`src/rtl/rf_pkg.sv`:
```
// Shared types for the register-file write-back path: width codes, request
// record and the width mask applied to outgoing write data.
package rf_pkg;

  localparam int REG_W = 64;
  localparam int NREG  = 16;

  typedef enum logic [1:0] {
    W8  = 2'd0,
    W16 = 2'd1,
    W32 = 2'd2,
    W64 = 2'd3
  } width_t;

  typedef struct packed {
    logic [3:0]       sel;
    width_t           width;
    logic [REG_W-1:0] data;
  } rf_req_t;

  function automatic logic [REG_W-1:0] mask_data(width_t w, logic [REG_W-1:0] d);
    logic [REG_W-1:0] m;
    m = d;
    case (w)
      W8:      m = {56'd0, d[7:0]};
      W16:     m = {48'd0, d[15:0]};
      W32:     m = {32'd0, d[31:0]};
      default: m = d;
    endcase
    return m;
  endfunction

endpackage

```
`src/rtl/rr_arbiter.sv`:
```
// Round-robin arbiter: one-hot grant, search starts at ptr_reg, which holds
// the index after the last granted source and only moves on a grant.
module rr_arbiter #(
  parameter int N = 3
) (
  input  logic         clk,
  input  logic         reset,
  input  logic [N-1:0] req,
  output logic [N-1:0] grant
);

  localparam int PW = (N > 1) ? $clog2(N) : 1;

  logic [PW-1:0] ptr_reg;
  logic [PW-1:0] ptr_next;

  always_comb begin
    logic found;
    int   pos;
    found    = 1'b0;
    pos      = 0;
    grant    = '0;
    ptr_next = ptr_reg;
    for (int k = 0; k < N; k++) begin
      pos = int'(ptr_reg) + k;
      if (pos >= N) pos = pos - N;
      for (int i = 0; i < N; i++) begin
        if (!found && pos == i && req[i]) begin
          found    = 1'b1;
          grant[i] = 1'b1;
          ptr_next = (i == N - 1) ? '0 : PW'(i + 1);
        end
      end
    end
  end

  always_ff @(posedge clk) begin
    if (reset) ptr_reg <= '0;
    else       ptr_reg <= ptr_next;
  end

endmodule

```
`src/rtl/regfile_wb_arbiter.sv`:
```
// Register-file write-back arbiter: one buffer per source, round-robin drain
// onto a registered write port. REGFILE_SCOREBOARD_EN adds a busy scoreboard.
module regfile_wb_arbiter
  import rf_pkg::*;
#(
  parameter int NUM_SRC = 3
) (
  input  logic                  clk,
  input  logic                  reset,
  input  logic [NUM_SRC-1:0]    req_valid,
  output logic [NUM_SRC-1:0]    req_ready,
  input  logic [4*NUM_SRC-1:0]  req_sel,
  input  logic [2*NUM_SRC-1:0]  req_width,
  input  logic [64*NUM_SRC-1:0] req_data,
  output logic                  rf_wr,
  output logic [3:0]            rf_wrsel,
  output logic [1:0]            rf_width,
  output logic [63:0]           rf_din
`ifdef REGFILE_SCOREBOARD_EN
  ,
  input  logic                  alloc_valid,
  input  logic [3:0]            alloc_sel,
  output logic [15:0]           busy
`endif
);

  logic [NUM_SRC-1:0] full;
  logic [NUM_SRC-1:0] grant;
  rf_req_t            buf_entry [NUM_SRC];
  rf_req_t            gnt_entry;

  logic               rf_wr_reg;
  logic [3:0]         rf_wrsel_reg;
  logic [1:0]         rf_width_reg;
  logic [REG_W-1:0]   rf_din_reg;

  genvar gi;
  generate
    for (gi = 0; gi < NUM_SRC; gi++) begin : g_src
      logic    full_reg;
      rf_req_t entry_reg;

      // A grant and a refill in the same cycle leave the buffer full with the new entry.
      always_ff @(posedge clk) begin
        if (reset) begin
          full_reg  <= 1'b0;
          entry_reg <= '0;
        end else if (req_valid[gi] && req_ready[gi]) begin
          full_reg  <= 1'b1;
          entry_reg <= '{sel:   req_sel[4*gi +: 4],
                         width: width_t'(req_width[2*gi +: 2]),
                         data:  req_data[64*gi +: 64]};
        end else if (grant[gi]) begin
          full_reg  <= 1'b0;
        end
      end

      assign full[gi]      = full_reg;
      assign buf_entry[gi] = entry_reg;
      assign req_ready[gi] = ~reset & (~full_reg | grant[gi]);
    end
  endgenerate

  rr_arbiter #(.N(NUM_SRC)) u_arb (
    .clk   (clk),
    .reset (reset),
    .req   (full & {NUM_SRC{~reset}}),
    .grant (grant)
  );

  always_comb begin
    gnt_entry = '0;
    for (int i = 0; i < NUM_SRC; i++) begin
      if (grant[i]) gnt_entry = buf_entry[i];
    end
  end

  always_ff @(posedge clk) begin
    if (reset) begin
      rf_wr_reg    <= 1'b0;
      rf_wrsel_reg <= '0;
      rf_width_reg <= '0;
      rf_din_reg   <= '0;
    end else if (|grant) begin
      rf_wr_reg    <= 1'b1;
      rf_wrsel_reg <= gnt_entry.sel;
      rf_width_reg <= gnt_entry.width;
      rf_din_reg   <= mask_data(gnt_entry.width, gnt_entry.data);
    end else begin
      rf_wr_reg    <= 1'b0;
    end
  end

  // The strobe is suppressed while reset is high so an in-flight write never lands.
  assign rf_wr    = rf_wr_reg & ~reset;
  assign rf_wrsel = rf_wrsel_reg;
  assign rf_width = rf_width_reg;
  assign rf_din   = rf_din_reg;

`ifdef REGFILE_SCOREBOARD_EN
  logic [NREG-1:0] busy_reg;
  logic [NREG-1:0] busy_next;

  // Clear is applied before set so a same-cycle alloc of the register wins.
  always_comb begin
    busy_next = busy_reg;
    if (rf_wr)       busy_next[rf_wrsel] = 1'b0;
    if (alloc_valid) busy_next[alloc_sel] = 1'b1;
  end

  always_ff @(posedge clk) begin
    if (reset) busy_reg <= '0;
    else       busy_reg <= busy_next;
  end

  assign busy = busy_reg;
`endif

endmodule

```
`config.mk`:
```
export PLATFORM = asap7
export DESIGN_NAME = regfile_wb_arbiter
export DESIGN_NICKNAME = d
export VERILOG_FILES = /design/src/rtl/rf_pkg.sv /design/src/rtl/rr_arbiter.sv /design/src/rtl/regfile_wb_arbiter.sv
export SDC_FILE = /design/constraint.sdc
export NUM_CORES = 1
export LEC_CHECK = 0
export ABC_AREA = 1
export BUFFER_PORTS_ARGS = -buffer_cell BUFx2_ASAP7_75t_R
export CORE_ASPECT_RATIO = 2
export CORE_MARGIN = 3
export CORE_UTILIZATION = 61
export CORNER = TC
export DETAILED_ROUTE_END_ITERATION = 8
export PLACE_DENSITY = 0.87
export SKIP_CTS_REPAIR_TIMING = 1
export SYNTH_ARGS = -nofsm -noshare
export SYNTH_HDL_FRONTEND = slang
export SYNTH_HIERARCHICAL = 1
export SYNTH_MINIMUM_KEEP_SIZE = 0
export SYNTH_SLANG_ARGS = --single-unit
```
`constraint.sdc`:
```
# times in ps, capacitances in fF
create_clock -name clk -period 1540 [get_ports clk]
set_input_delay 308 -clock clk [delete_from_list [all_inputs] [get_ports clk]]
set_output_delay 308 -clock clk [all_outputs]
set_load 0.5 [all_outputs]
```
* Word level (Yosys, flattened, before mapping)
Index checks and enable logic that the tools add are counted.
** Storage, ports and cells
- Logic and storage cells :: 124
- Register bits :: 286
- Output and inout port bits :: 74
** Cells by class
- Eq/ne operators :: 8
- Add/subtract/negate cells :: 5
- Bitwise gates (word level) :: 12
- Multiplexer cells :: 38
- Reduce and logical (&&, ||, !) cells :: 40
- Magnitude comparators :: 3
** Operators with widths (number)
- 70-bit 2-to-1 mux :: 3
- 64-bit case mux with 3 select lines :: 1
- 32-bit by 2-bit equality test with 1-bit output (second input constant) :: 3
- 32-bit by 3-bit equality test with 1-bit output (second input constant) :: 3
- 32-bit zero test :: 3
- 32-bit 2-to-1 mux :: 3
- 32-bit by 3-bit >= comparator with 1-bit output (second input constant) :: 2
- 32-bit by 3-bit subtractor with 32-bit output (second input constant) :: 2
- 1-bit 2-to-1 mux :: 23
- 1-bit logical AND :: 20
- 2-bit 2-to-1 mux :: 8
- 1-bit zero test :: 8
- 8-bit nonzero test :: 1
- 7-bit nonzero test :: 1
- 2-bit nonzero test :: 3
- 3-bit OR reduction :: 2
- 1-bit AND :: 4
- 1-bit inverter :: 4
- 2-bit by 1-bit adder with 3-bit output (second input constant) :: 1
- 2-bit by 2-bit adder with 3-bit output (second input constant) :: 1
- 3-bit AND :: 1
- 1-bit OR :: 3
- 2-bit by 2-bit subtractor with 3-bit output (second input constant) :: 1
- 2-bit by 1-bit equality test with 1-bit output (second input constant) :: 1
- 4 further kinds :: 4

* Longest topological paths before layout
Gate-level depths: netlist (run 1).
- Depth after elaboration :: 41
- Depth in mapped cells :: 17
- Gate-level depth less buffers :: 13

* Modules after synthesis
Netlist (run 1), hierarchy kept.
** Modules (own cells, without submodules)
- regfile_wb_arbiter :: cells each 1645, sequential area each 82.814 sq um, instances 1, area an instance 194.818 sq um
- rr_arbiter :: cells each 35, sequential area each 0.583 sq um, instances 1, area an instance 3.937 sq um

* Worst setup path before layout (run 1)
OpenSTA, ideal clock, no wires.
- Kind :: input -> output
- Start point :: input port reset
- End point :: output port req_ready[0]
- Arrival time :: 555.2 ps
- Stages on the path :: 11
- Slack :: 676.8 ps
- Path through :: BUFx2 -> BUFx2 -> NOR2x1 -> INVx2 -> NAND2x1 -> NOR2x2 -> NOR2x2 -> OA21x2 -> AND2x2 -> OAI21x1 -> INVx1
** Between the ends
- Word-level cells in the longest chain between the ends :: 30
** Ends and longest elaborated chain
- from (decl) :: line regfile_wb_arbiter.sv:9 : input logic reset,
- 1-bit inverter * :: line regfile_wb_arbiter.sv:67 : .req (full & {NUM_SRC{~reset}}),
- 3-bit AND * :: line regfile_wb_arbiter.sv:67
- 1-bit logical AND :: line rr_arbiter.sv:28 : if (!found && pos == i && req[i]) begin
- 1-bit 2-to-1 mux :: line rr_arbiter.sv:28
- 1-bit zero test :: line rr_arbiter.sv:28
- 1-bit logical AND (2 in series) :: line rr_arbiter.sv:28
- 1-bit 2-to-1 mux :: line rr_arbiter.sv:28
- 1-bit zero test :: line rr_arbiter.sv:28
- [12 not listed]
- 1-bit logical AND (2 in series) :: line rr_arbiter.sv:28
- 1-bit 2-to-1 mux :: line rr_arbiter.sv:28
- 1-bit zero test :: line rr_arbiter.sv:28
- 1-bit logical AND (2 in series) :: line rr_arbiter.sv:28
- 1-bit 2-to-1 mux * :: line rr_arbiter.sv:28
- via grant[0] :: line regfile_wb_arbiter.sv:28 : logic [NUM_SRC-1:0] grant;
- 1-bit OR * :: line regfile_wb_arbiter.sv:60 : assign req_ready[gi] = ~reset & (~full_reg | grant[gi]);
- 1-bit AND * :: line regfile_wb_arbiter.sv:60
- to (decl) :: line regfile_wb_arbiter.sv:11 : output logic [NUM_SRC-1:0] req_ready,
Mark *: on every way through the listed nets, which the timed path passes. The rest lies on a longest branch.

* Worst setup path in the final report (run 1)
- Start point :: input port reset
- End point :: output port req_ready[2]
** Between the ends
- Word-level cells in the longest chain between the ends :: 38
** Ends and longest elaborated chain (line)
- 1-bit inverter * :: regfile_wb_arbiter.sv:67
- 3-bit AND * :: regfile_wb_arbiter.sv:67
- 1-bit logical AND :: rr_arbiter.sv:28
- 1-bit 2-to-1 mux :: rr_arbiter.sv:28
- 1-bit zero test :: rr_arbiter.sv:28
- 1-bit logical AND (2 in series) :: rr_arbiter.sv:28
- 1-bit 2-to-1 mux :: rr_arbiter.sv:28
- 1-bit zero test :: rr_arbiter.sv:28
- [20 not listed]
- 1-bit logical AND (2 in series) :: rr_arbiter.sv:28
- 1-bit 2-to-1 mux :: rr_arbiter.sv:28
- 1-bit zero test :: rr_arbiter.sv:28
- 1-bit logical AND (2 in series) :: rr_arbiter.sv:28
- 1-bit 2-to-1 mux * :: rr_arbiter.sv:28
- via grant[2] :: regfile_wb_arbiter.sv:28
- 1-bit OR * :: regfile_wb_arbiter.sv:60
- 1-bit AND * :: regfile_wb_arbiter.sv:60
Marks and branches as above.

==> results.md, run 1 <==
- Die area: 591.5 um2
- Start of the worst register-to-register path: g_src[1].full_reg
- CTS Sinks: 286
- Crit path max-delay family: buffers and inverters
- Avg Synthesized Cell Area: 0.1183 um2
- Clock tree from TritonCTS: done
- Post-route clock skew: 7.264 ps
- Clock Pin Slew Worst Setup and Hold Paths: 18 ps
- Type of element capturing the critical path: primary output
- Worst supply voltage drop on vdd: 0.8548 mV
- Hold Fails Final Rpt: 0
- Number of H-tree levels: 1
- Chain of cells forming the critical path: BUFx3 -> BUFx6f -> NOR2x1 -> NAND3x1 -> INVx2 -> NOR2x2 -> NAND3x1 -> OAI21x1 -> BUFx3 -> OAI21x1 -> INVx1 -> BUFx2
- Count of endpoints failing setup in the final report: 0
- M3 Use GR: 19.18%
- Slew at the pin with the worst max-slew slack: 365.0 ps
- Detail Route Antenna Nets: 0
- Detailed Route WL: 5104 um
- Crit share post-route: 71.97%
- Number of instances in the synthesized netlist: 1680
- Fraction of final layout cells with drive strength greater than 1: 20.11%
- Global Route M4 Usage: 5.838%
- Post-layout min period: 1108 ps
- Setup TNS: 0 ps
- First-pass iteration count of the detailed router: 4
- Utilization after layout: 70.22%
- Clock latency of the later-clocked register in the worst-skew pair: 86 ps
- Register-to-Register Setup Slack: 858 ps
- Largest register FFs: 210
- Hold Path Depth: 3
- Wire length of the first global-routing pass: 7510 um
- Worst hold-check path type: reg -> reg
- Count of unique library cells instantiated by Yosys: 22
- Gr busiest metal: M2
- Commonest cells after routing, fill and taps aside: 301 x INVx1_ASAP7_75t_R, 289 x BUFx2_ASAP7_75t_R, 286 x DFFHQNx1_ASAP7_75t_R, 232 x AO21x1_ASAP7_75t_R, 210 x AND3x1_ASAP7_75t_R
- Maximum operating frequency: 0.9022 GHz
- Final GP Congestion: 0.5786
- Async SR Flop Fraction: 0%
- Number of warnings reported in the yosys synthesis log: 33
- Worst-path cell with the longest stage delay: BUFx3_ASAP7_75t_R
- Sequential fraction of the synthesis area: 41.96%
- Static leakage power: 199.3 nW
- Vias in the first global route: 13518
- Worst Hold Launch: rf_din[2]
- Critical path peak fanout: 40
- Number of synthesized register bits: 286
- Area of the mapped netlist: 198.8 um2
- M2 GRT Util: 20.04%
- Run status: finished with violations
- Area grow syn2layout: 12.58%
- Num rows: 93
- Overall track demand over capacity in global routing: 9.989%
- Logic depth of the worst register-to-register path: 14
- Worst relative slew slack: -14.08%
- Violations in the final reports: max-slew violations
- Initial Util: 62.37%
- Net count after synthesis: 1895
- Number of buffer and inverter instances along the worst setup path: 6
- I/O pins: 289
- Fill cells: 1658
- Overflow after GRT: 0
- Count of buffers from port buffering: 288
- Vias post-DR: 14493
- Critical register-to-register path endpoint: rf_din[31]
- Detailed-route DRC error count: 0
- Worst Path Class, Setup: in -> out
- Starting DRC count in detailed routing: 259
- HPWL after detailed placement: 3628 um
- Per-cell via count in the routed design: 6.998
- Critical path required time: 1232 ps
- Die width: 18.76 um
- Std-Cell Core Area: 318.6 um2
- WL per Instance: 2.465 um
- Commonest non-fill, non-tap cell in the layout: INVx1_ASAP7_75t_R
- Crit start category: primary input
- Die Y-Extent: 31.53 um
- Max Buffers Root-to-Sink: 3
- Number of clock buffers inserted by TritonCTS: 15
- Largest net degree at the start of global routing: 122
- Power density cells: 2184 mW/mm2
- Max Transition Viols Final: 43
- WP data arrival: 800 ps
- Root Buffer: BUFx8_ASAP7_75t_R
- RSZ-0062 raised after global routing: false
- Delay contributed by the slowest stage of the critical path: 75 ps
- Synth Flop Type: DFFHQNx1_ASAP7_75t_R
- Hold Path End: rf_din[2]
- MaxCap Viol Count: 0
- Diodes inserted: 0
- Smallest hold slack: 66.33 ps
- Final net count: 2092
==> worst min-delay path: cells and delay by family (launching register included) <==
kind	cells	cell delay [ps]
flip-flops	1	49
AO/OA/AOI/OAI	2	20
buffers and inverters	1	11
==> cell type report <==
class	count	area, um2	area share (%)
clock buffers	21	5.715	2.554
clock inverters	4	0.3645	0.1629
inverters	312	13.88	6.203
multi-input cells	958	92.39	41.29
flip-flops and latches	286	83.40	37.27
well taps	186	5.424	2.424
repair buffers	304	22.58	10.09
==> metrics by stage <==
step	total power, mW	instance area, um2	cells	worst slack, ps
after floorplan	0.3242	198.8	1680	676.8
after global placement	0.3396	217.7	2046	469.9
after detailed placement	0.3410	217.7	2046	443.5
after CTS	0.4900	223.8	2071	456.7
after global routing	0.4987	223.8	2071	419.5
final	0.4888	223.8	2071	431.7
==> kinds of logic (layout without fill, tap and decap cells) <==
family	count (synthesis)	after routing	synth area share, %
buf+inv	436	641	11.55
compound gates	414	414	21.00
flops	286	286	41.96
simple gates	544	544	25.48
==> metal layers <==
metal	part of all wire (%)	vias to the layer above	routed length, um
M7	0	-	0
M6	0	4	0
M5	6.3	6	320
M4	17	173	868
M3	45	1003	2291
M2	32	7616	1622
M1	-	5691	-
==> how the worst max path moves through the flow <==
stage,startpoint,endpoint,cells past startpoint
2_1_floorplan,reset,req_ready[0],11
3_5_place_dp,reset,rf_din[30],16
4_1_cts,reset,req_ready[2],12
3_3_place_gp,reset,rf_din[29],16
6_report,reset,req_ready[2],12
5_1_grt,reset,req_ready[2],12
==> where the power goes <==
part	switching (mW)	internal, mW	leakage (nW)
Combinational	0.0532	0.0345	126
Clock	0.0756	0.0800	9.30
Sequential	0.00696	0.238	63.9
Total	0.136	0.353	199
==> cell usage after synthesis, types with 4 or more instances <==
master	instances	area [um2]
BUFx3_ASAP7_75t_R	8	0.6998
OA21x2_ASAP7_75t_R	17	1.735
AOI21x1_ASAP7_75t_R	83	9.681
DFFHQNx1_ASAP7_75t_R	286	83.40
OAI21x1_ASAP7_75t_R	68	7.932
NOR2x2_ASAP7_75t_R	4	0.5832
BUFx2_ASAP7_75t_R	116	8.456
AOI22x1_ASAP7_75t_R	12	1.750
AND3x1_ASAP7_75t_R	210	18.37
INVx2_ASAP7_75t_R	6	0.3499
NAND2x1_ASAP7_75t_R	133	11.63
NOR2x1_ASAP7_75t_R	131	11.46
AND2x2_ASAP7_75t_R	17	1.487
NAND3x1_ASAP7_75t_R	38	6.094
OR3x1_ASAP7_75t_R	10	0.8748
INVx1_ASAP7_75t_R	304	13.30
AO21x1_ASAP7_75t_R	232	20.30
(Power assumes the default switching activity.)
==> run 2, diff against run 1 <==
--- a/config.mk
+++ b/config.mk
@@ -5,14 +5,14 @@
 export SDC_FILE = /design/constraint.sdc
 export NUM_CORES = 1
 export LEC_CHECK = 0
-export ABC_AREA = 1
+export ABC_AREA = 0
 export BUFFER_PORTS_ARGS = -buffer_cell BUFx2_ASAP7_75t_R
 export CORE_ASPECT_RATIO = 2
 export CORE_MARGIN = 3
-export CORE_UTILIZATION = 61
+export CORE_UTILIZATION = 50
 export CORNER = TC
 export DETAILED_ROUTE_END_ITERATION = 8
-export PLACE_DENSITY = 0.87
+export PLACE_DENSITY = 0.78
 export SKIP_CTS_REPAIR_TIMING = 1
 export SYNTH_ARGS = -nofsm -noshare
 export SYNTH_HDL_FRONTEND = slang
==> constraint.sdc (replaced) <==
# times in ps, capacitances in fF
create_clock -name clk -period 960 [get_ports clk]
set_input_delay 192 -clock clk [delete_from_list [all_inputs] [get_ports clk]]
set_output_delay 192 -clock clk [all_outputs]
set_load 0.5 [all_outputs]
==> results.md, run 2 <==
- Area grow syn2layout: 14.04%
- Clk pwr share: 31.0%
- Critical path required time: 768 ps
- Biggest area contributors in the synthesized netlist: DFFHQNx1_ASAP7_75t_R 46%, OAI21x1_ASAP7_75t_R 14%, OA21x2_ASAP7_75t_R 13%
- Final GP Congestion: 0.5546
- Slew at the pin with the worst max-slew slack: 260.8 ps
- Switching power: 0.2099 mW
- Top-area cell type share of the netlist area: 46.50%
- Final cell area excluding filler cells: 204.5 um2
- WP data arrival: 535 ps
- Number of instances in the synthesized netlist: 1246
- Clock latency of the later-clocked register in the worst-skew pair: 83 ps
- Std-Cell Core Area: 352.9 um2
- Num rows: 98
- Vias post-DR: 12170
- Worst relative slew slack: 18.51%
- Smallest hold slack: 52.01 ps
- Initial Util: 50.82%
- Hold Fails Final Rpt: 0
- Starting DRC count in detailed routing: 301
- Avg Synthesized Cell Area: 0.1440 um2
- Sequential share of power: 51.2%
- Area of the mapped netlist: 179.4 um2
- Worst hold-check path type: reg -> reg
- HPWL after detailed placement: 3310 um
- Fraction of final layout cells with drive strength greater than 1: 44.65%
- Detail Route Antenna Nets: 0
- First-pass iteration count of the detailed router: 4
- Static leakage power: 178.4 nW
- Largest net degree at the start of global routing: 90
- Per-cell via count in the routed design: 7.358
- Final net count: 1665
- Overall track demand over capacity in global routing: 8.000%
- Die area: 635.7 um2
- Synth Flop Type: DFFHQNx1_ASAP7_75t_R
- MaxCap Viol Count: 0
- RSZ-0062 raised after global routing: false
- Type of element capturing the critical path: primary output
- Post-route clock skew: 8.630 ps
- Post-layout min period: 727.0 ps
- Wire length of the first global-routing pass: 6532 um
- CTS Sinks: 286
- Critical path peak fanout: 74
- Overflow after GRT: 0
- Number of clock buffers inserted by TritonCTS: 15
- Die Y-Extent: 32.78 um
- Internal Pwr Total: 0.6111 mW
- Largest register FFs: 210
- Detailed Route WL: 4419 um
- Clock Pin Slew Worst Setup and Hold Paths: 18 ps
- Detailed-route DRC error count: 0
- Setup TNS: 0 ps
- Number of warnings reported in the yosys synthesis log: 33
- Vias in the first global route: 11292
- Instance area at placement: 198.2 um2
- Diodes inserted: 0
- Sequential fraction of the synthesis area: 46.50%
- Comb power frac: 17.8%
- Worst Path Class, Setup: in -> out
- Net switching fraction of the power: 25.56%
- Worst supply voltage drop on vdd: 1.846 mV
- Clock tree from TritonCTS: done
- Most frequent cell after synthesis: DFFHQNx1_ASAP7_75t_R
- Crit start category: primary input
- Count of endpoints failing setup in the final report: 0
- Die width: 19.39 um
- Number of synthesized register bits: 286
- Commonest cells after routing, fill and taps aside: 288 x BUFx2_ASAP7_75t_R, 286 x DFFHQNx1_ASAP7_75t_R, 220 x OA21x2_ASAP7_75t_R, 211 x OAI21x1_ASAP7_75t_R, 74 x INVx1_ASAP7_75t_R
- Net count after synthesis: 1461
- Max Transition Viols Final: 0
- Commonest non-fill, non-tap cell in the layout: BUFx2_ASAP7_75t_R
- Run status: finished, final reports clean
- Async SR Flop Fraction: 0%
- Top cell types by occurrence after synthesis: 286 x DFFHQNx1_ASAP7_75t_R, 220 x OA21x2_ASAP7_75t_R, 211 x OAI21x1_ASAP7_75t_R, 95 x BUFx2_ASAP7_75t_R, 74 x INVx1_ASAP7_75t_R
- Crit share post-route: 75.73%
- WL per Instance: 2.672 um
- Count of unique library cells instantiated by Yosys: 29
- Count of buffers from port buffering: 288
- Register-to-Register Setup Slack: 424 ps
- Max Buffers Root-to-Sink: 3
- Maximum operating frequency: 1.375 GHz
- Leading area contributor after synthesis: DFFHQNx1_ASAP7_75t_R
- Root Buffer: BUFx8_ASAP7_75t_R
- Power density cells: 4015 mW/mm2
- Number of H-tree levels: 1
- I/O pins: 289
## run 2: final timing paths
path	startpoint	endpoint	cells after the start
max	reset	req_ready[1]	7
max reg2reg	g_src[0].full_reg	rf_din[62]	9
min reg2reg	rf_din[59]	rf_din[59]	1
min	rf_din[59]	rf_din[59]	1
## run 2: power by group through the flow
stage	sequential (mW)	clock (mW)	combinational [mW]
4_1_cts	0.421	0.257	0.147
3_5_place_dp	0.433	0	0.146
3_3_place_gp	0.432	0	0.145
6_report	0.420	0.255	0.146
2_1_floorplan	0.429	0	0.121
5_1_grt	0.421	0.266	0.154
## run 2: critical path, cell delays in order
cell and delay, ps:
BUFx8_ASAP7_75t_R 43, NOR2x1_ASAP7_75t_R 60, NAND2x1_ASAP7_75t_R 31, OA211x2_ASAP7_75t_R 88
NOR2x1_ASAP7_75t_R 38, NOR2x1_ASAP7_75t_R 28, BUFx2_ASAP7_75t_R 29
## run 2: layout make-up
class	count	area (um2)
flip-flops and latches	286	83.40
clock buffers	23	6.167
clock inverters	2	0.1458
fillers	1769	148.4
repair buffers	311	23.69
inverters	78	3.528
multi-input cells	758	81.90
well taps	196	5.715
## run 2: metrics by stage
step                      std cells  worst slack (ps)  power [mW]  utilization (%)
after floorplan                1246             361.5      0.5501                -
after global placement         1629             229.1      0.5767            56.17
after detailed placement       1629             230.9      0.5792            56.17
after CTS                      1654             224.2      0.8250            57.96
after global routing           1654             217.0      0.8418            57.96
final                          1654             233.0      0.8212            57.96
## run 2: logic make-up (layout without fill, tap and decap cells)
family / after synthesis / after routing / share of synthesized area [%]
and+or+nand+nor: 116 / 116 / 5.723
DFF: 286 / 286 / 46.50
AOI/OAI and AO/OA: 642 / 642 / 39.94
buffers and inverters: 202 / 414 / 7.844
## run 2: per-layer routing
layer	share of wire, %	GRT usage (%)	vias up	wire (um)
M1	-	-	4795	-
M6	0	0	0	0
M4	17	6.066	146	757
M3	41	14.05	699	1813
M5	6.8	3.585	6	301
M7	0	0	-	0
M2	35	15.98	6524	1547
==> run 3, diff against run 2 <==
--- a/config.mk
+++ b/config.mk
@@ -5,14 +5,14 @@
 export SDC_FILE = /design/constraint.sdc
 export NUM_CORES = 1
 export LEC_CHECK = 0
-export ABC_AREA = 0
+export ABC_AREA = 1
 export BUFFER_PORTS_ARGS = -buffer_cell BUFx2_ASAP7_75t_R
 export CORE_ASPECT_RATIO = 2
 export CORE_MARGIN = 3
-export CORE_UTILIZATION = 50
+export CORE_UTILIZATION = 57
 export CORNER = TC
 export DETAILED_ROUTE_END_ITERATION = 8
-export PLACE_DENSITY = 0.78
+export PLACE_DENSITY = 0.83
 export SKIP_CTS_REPAIR_TIMING = 1
 export SYNTH_ARGS = -nofsm -noshare
 export SYNTH_HDL_FRONTEND = slang
==> constraint.sdc (replaced) <==
# times in ps, capacitances in fF
create_clock -name clk -period 730 [get_ports clk]
set_input_delay 146 -clock clk [delete_from_list [all_inputs] [get_ports clk]]
set_output_delay 146 -clock clk [all_outputs]
set_load 0.5 [all_outputs]
==> results.md, run 3 (same netlist as run 1, synthesis figures left out) <==
- Run status: finished, final reports clean
- Post-route clock skew: 10.32 ps
- Total instance count after detailed placement: 2059
- Commonest cells after routing, fill and taps aside: 301 x INVx1_ASAP7_75t_R, 287 x BUFx2_ASAP7_75t_R, 286 x DFFHQNx1_ASAP7_75t_R, 232 x AO21x1_ASAP7_75t_R, 210 x AND3x1_ASAP7_75t_R
- Num rows: 96
- MaxCap Viol Count: 0
- Vias post-DR: 14394
- Setup TNS: 0 ps
- Hold Path End: rf_wrsel[2]
- Logic depth of the worst register-to-register path: 14
- Area grow syn2layout: 13.42%
- Static leakage power: 202.1 nW
- First-pass iteration count of the detailed router: 4
- WL per Instance: 2.457 um
- Worst setup startpoint: reset
- RSZ-0062 raised after global routing: false
- Detailed-route DRC error count: 0
- Worst Path Class, Setup: in -> reg
- Gr busiest metal: M2
- Largest net degree at the start of global routing: 94
- Die area: 622.4 um2
- Critical register-to-register path endpoint: rf_din[58]
- Largest register FFs: 210
- Hold Fails Final Rpt: 0
- Fraction of final layout cells with drive strength greater than 1: 20.40%
- Hold Path Depth: 3
- Post-layout min period: 591.3 ps
- Wire length of the first global-routing pass: 7596 um
- Initial Util: 58.20%
- Final GP Congestion: 0.5702
- Maximum operating frequency: 1.691 GHz
- Diodes inserted: 0
- Fill cells: 1841
- Delay contributed by the slowest stage of the critical path: 60 ps
- Die Y-Extent: 32.41 um
- Overall track demand over capacity in global routing: 9.646%
- Overflow after GRT: 0
- Critical path required time: 802 ps
- M2 GRT Util: 19.45%
- Smallest hold slack: 65.31 ps
- Crit start category: primary input
- Root Buffer: BUFx8_ASAP7_75t_R
- Start of the worst register-to-register path: g_src[2].full_reg
- Power density cells: 4647 mW/mm2
- Max Transition Viols Final: 0
- Global Route M4 Usage: 5.665%
- Vias in the first global route: 13423
- Worst-path cell with the longest stage delay: BUFx3_ASAP7_75t_R
- Final setup slack of the worst path: 138.7 ps
- Critical path peak fanout: 57
- Number of H-tree levels: 1
- Clock latency of the later-clocked register in the worst-skew pair: 87 ps
- Per-cell via count in the routed design: 6.907
- Worst hold-check path type: reg -> reg
- Std-Cell Core Area: 341.5 um2
- CTS Sinks: 286
- Detailed Route WL: 5120 um
- Worst Hold Launch: buf_entry[68]
- Worst relative slew slack: 6.086%
- Total Power: 1.048 mW
- Clock tree from TritonCTS: done
- M3 Use GR: 18.59%
- Commonest non-fill, non-tap cell in the layout: INVx1_ASAP7_75t_R
- Chain of cells forming the critical path: BUFx3 -> BUFx6f -> NOR2x1 -> AND2x2 -> OA21x2 -> AND2x2 -> OAI21x1 -> BUFx3 -> OAI21x1 -> BUFx6f -> NAND3x1 -> AOI21x1
- Worst supply voltage drop on vdd: 2.003 mV
- I/O pins: 289
- Crit share post-route: 80.99%
- WP data arrival: 663 ps
- Register-to-Register Setup Slack: 172 ps
- HPWL after detailed placement: 3672 um
- Starting DRC count in detailed routing: 327
- Worst slack at placement: 91.04 ps
- Count of endpoints failing setup in the final report: 0
- Final net count: 2099
- Slew at the pin with the worst max-slew slack: 300.5 ps
- Detail Route Antenna Nets: 0
- Non-filler instance count after layout: 2084
- Die width: 19.20 um
- Number of clock buffers inserted by TritonCTS: 15
- Count of buffers from port buffering: 288
- Max Buffers Root-to-Sink: 3
- Type of element capturing the critical path: flop
- Clock Pin Slew Worst Setup and Hold Paths: 19 ps
==> run 3: area by class of cell <==
| class | count | area (um2) | area share [%] |
|---|---|---|---|
| sequential | 286 | 83.40 | 37.00 |
| tap | 192 | 5.599 | 2.484 |
| clock inverter | 3 | 0.2479 | 0.1100 |
| timing repair buffer | 311 | 23.66 | 10.50 |
| multi-input combinational | 958 | 92.39 | 40.99 |
| clock buffer | 22 | 6.240 | 2.768 |
| inverter | 312 | 13.88 | 6.157 |
==> run 3: worst max-delay path: cells and delay by family <==
kind / cells / cell delay (ps)
AOI/OAI and AO/OA: 4 / 98
buffers and inverters: 4 / 163
and+or+nand+nor: 4 / 182
==> run 3: through the flow <==
step           util, %  instance area, um2
2_1_floorplan        -               198.8
3_3_place_gp     64.11               218.9
3_5_place_dp     64.11               218.9
4_1_cts          66.01               225.4
5_1_grt          66.01               225.4
6_report         66.01               225.4
==> run 3: routing by layer <==
metal / share of wire [%] / wire length (um)
M4: 17 / 846
M2: 33 / 1677
M7: 0 / 0
M5: 6.3 / 321
M6: 0 / 0
M3: 44 / 2275
==> run 3: worst max path at each step <==
stage | cells after the start | endpoint
detailed placement | 12 | rf_din[40]
finish | 12 | rf_din[58]
global route | 12 | rf_din[59]
global placement | 12 | rf_width[1]
floorplan | 17 | rf_din[57]
CTS | 9 | req_ready[0]
==> run 3: power by group <==
group          switching (mW)  internal (mW)
sequential             0.0146          0.503
clock                   0.159          0.184
combinational           0.113         0.0744
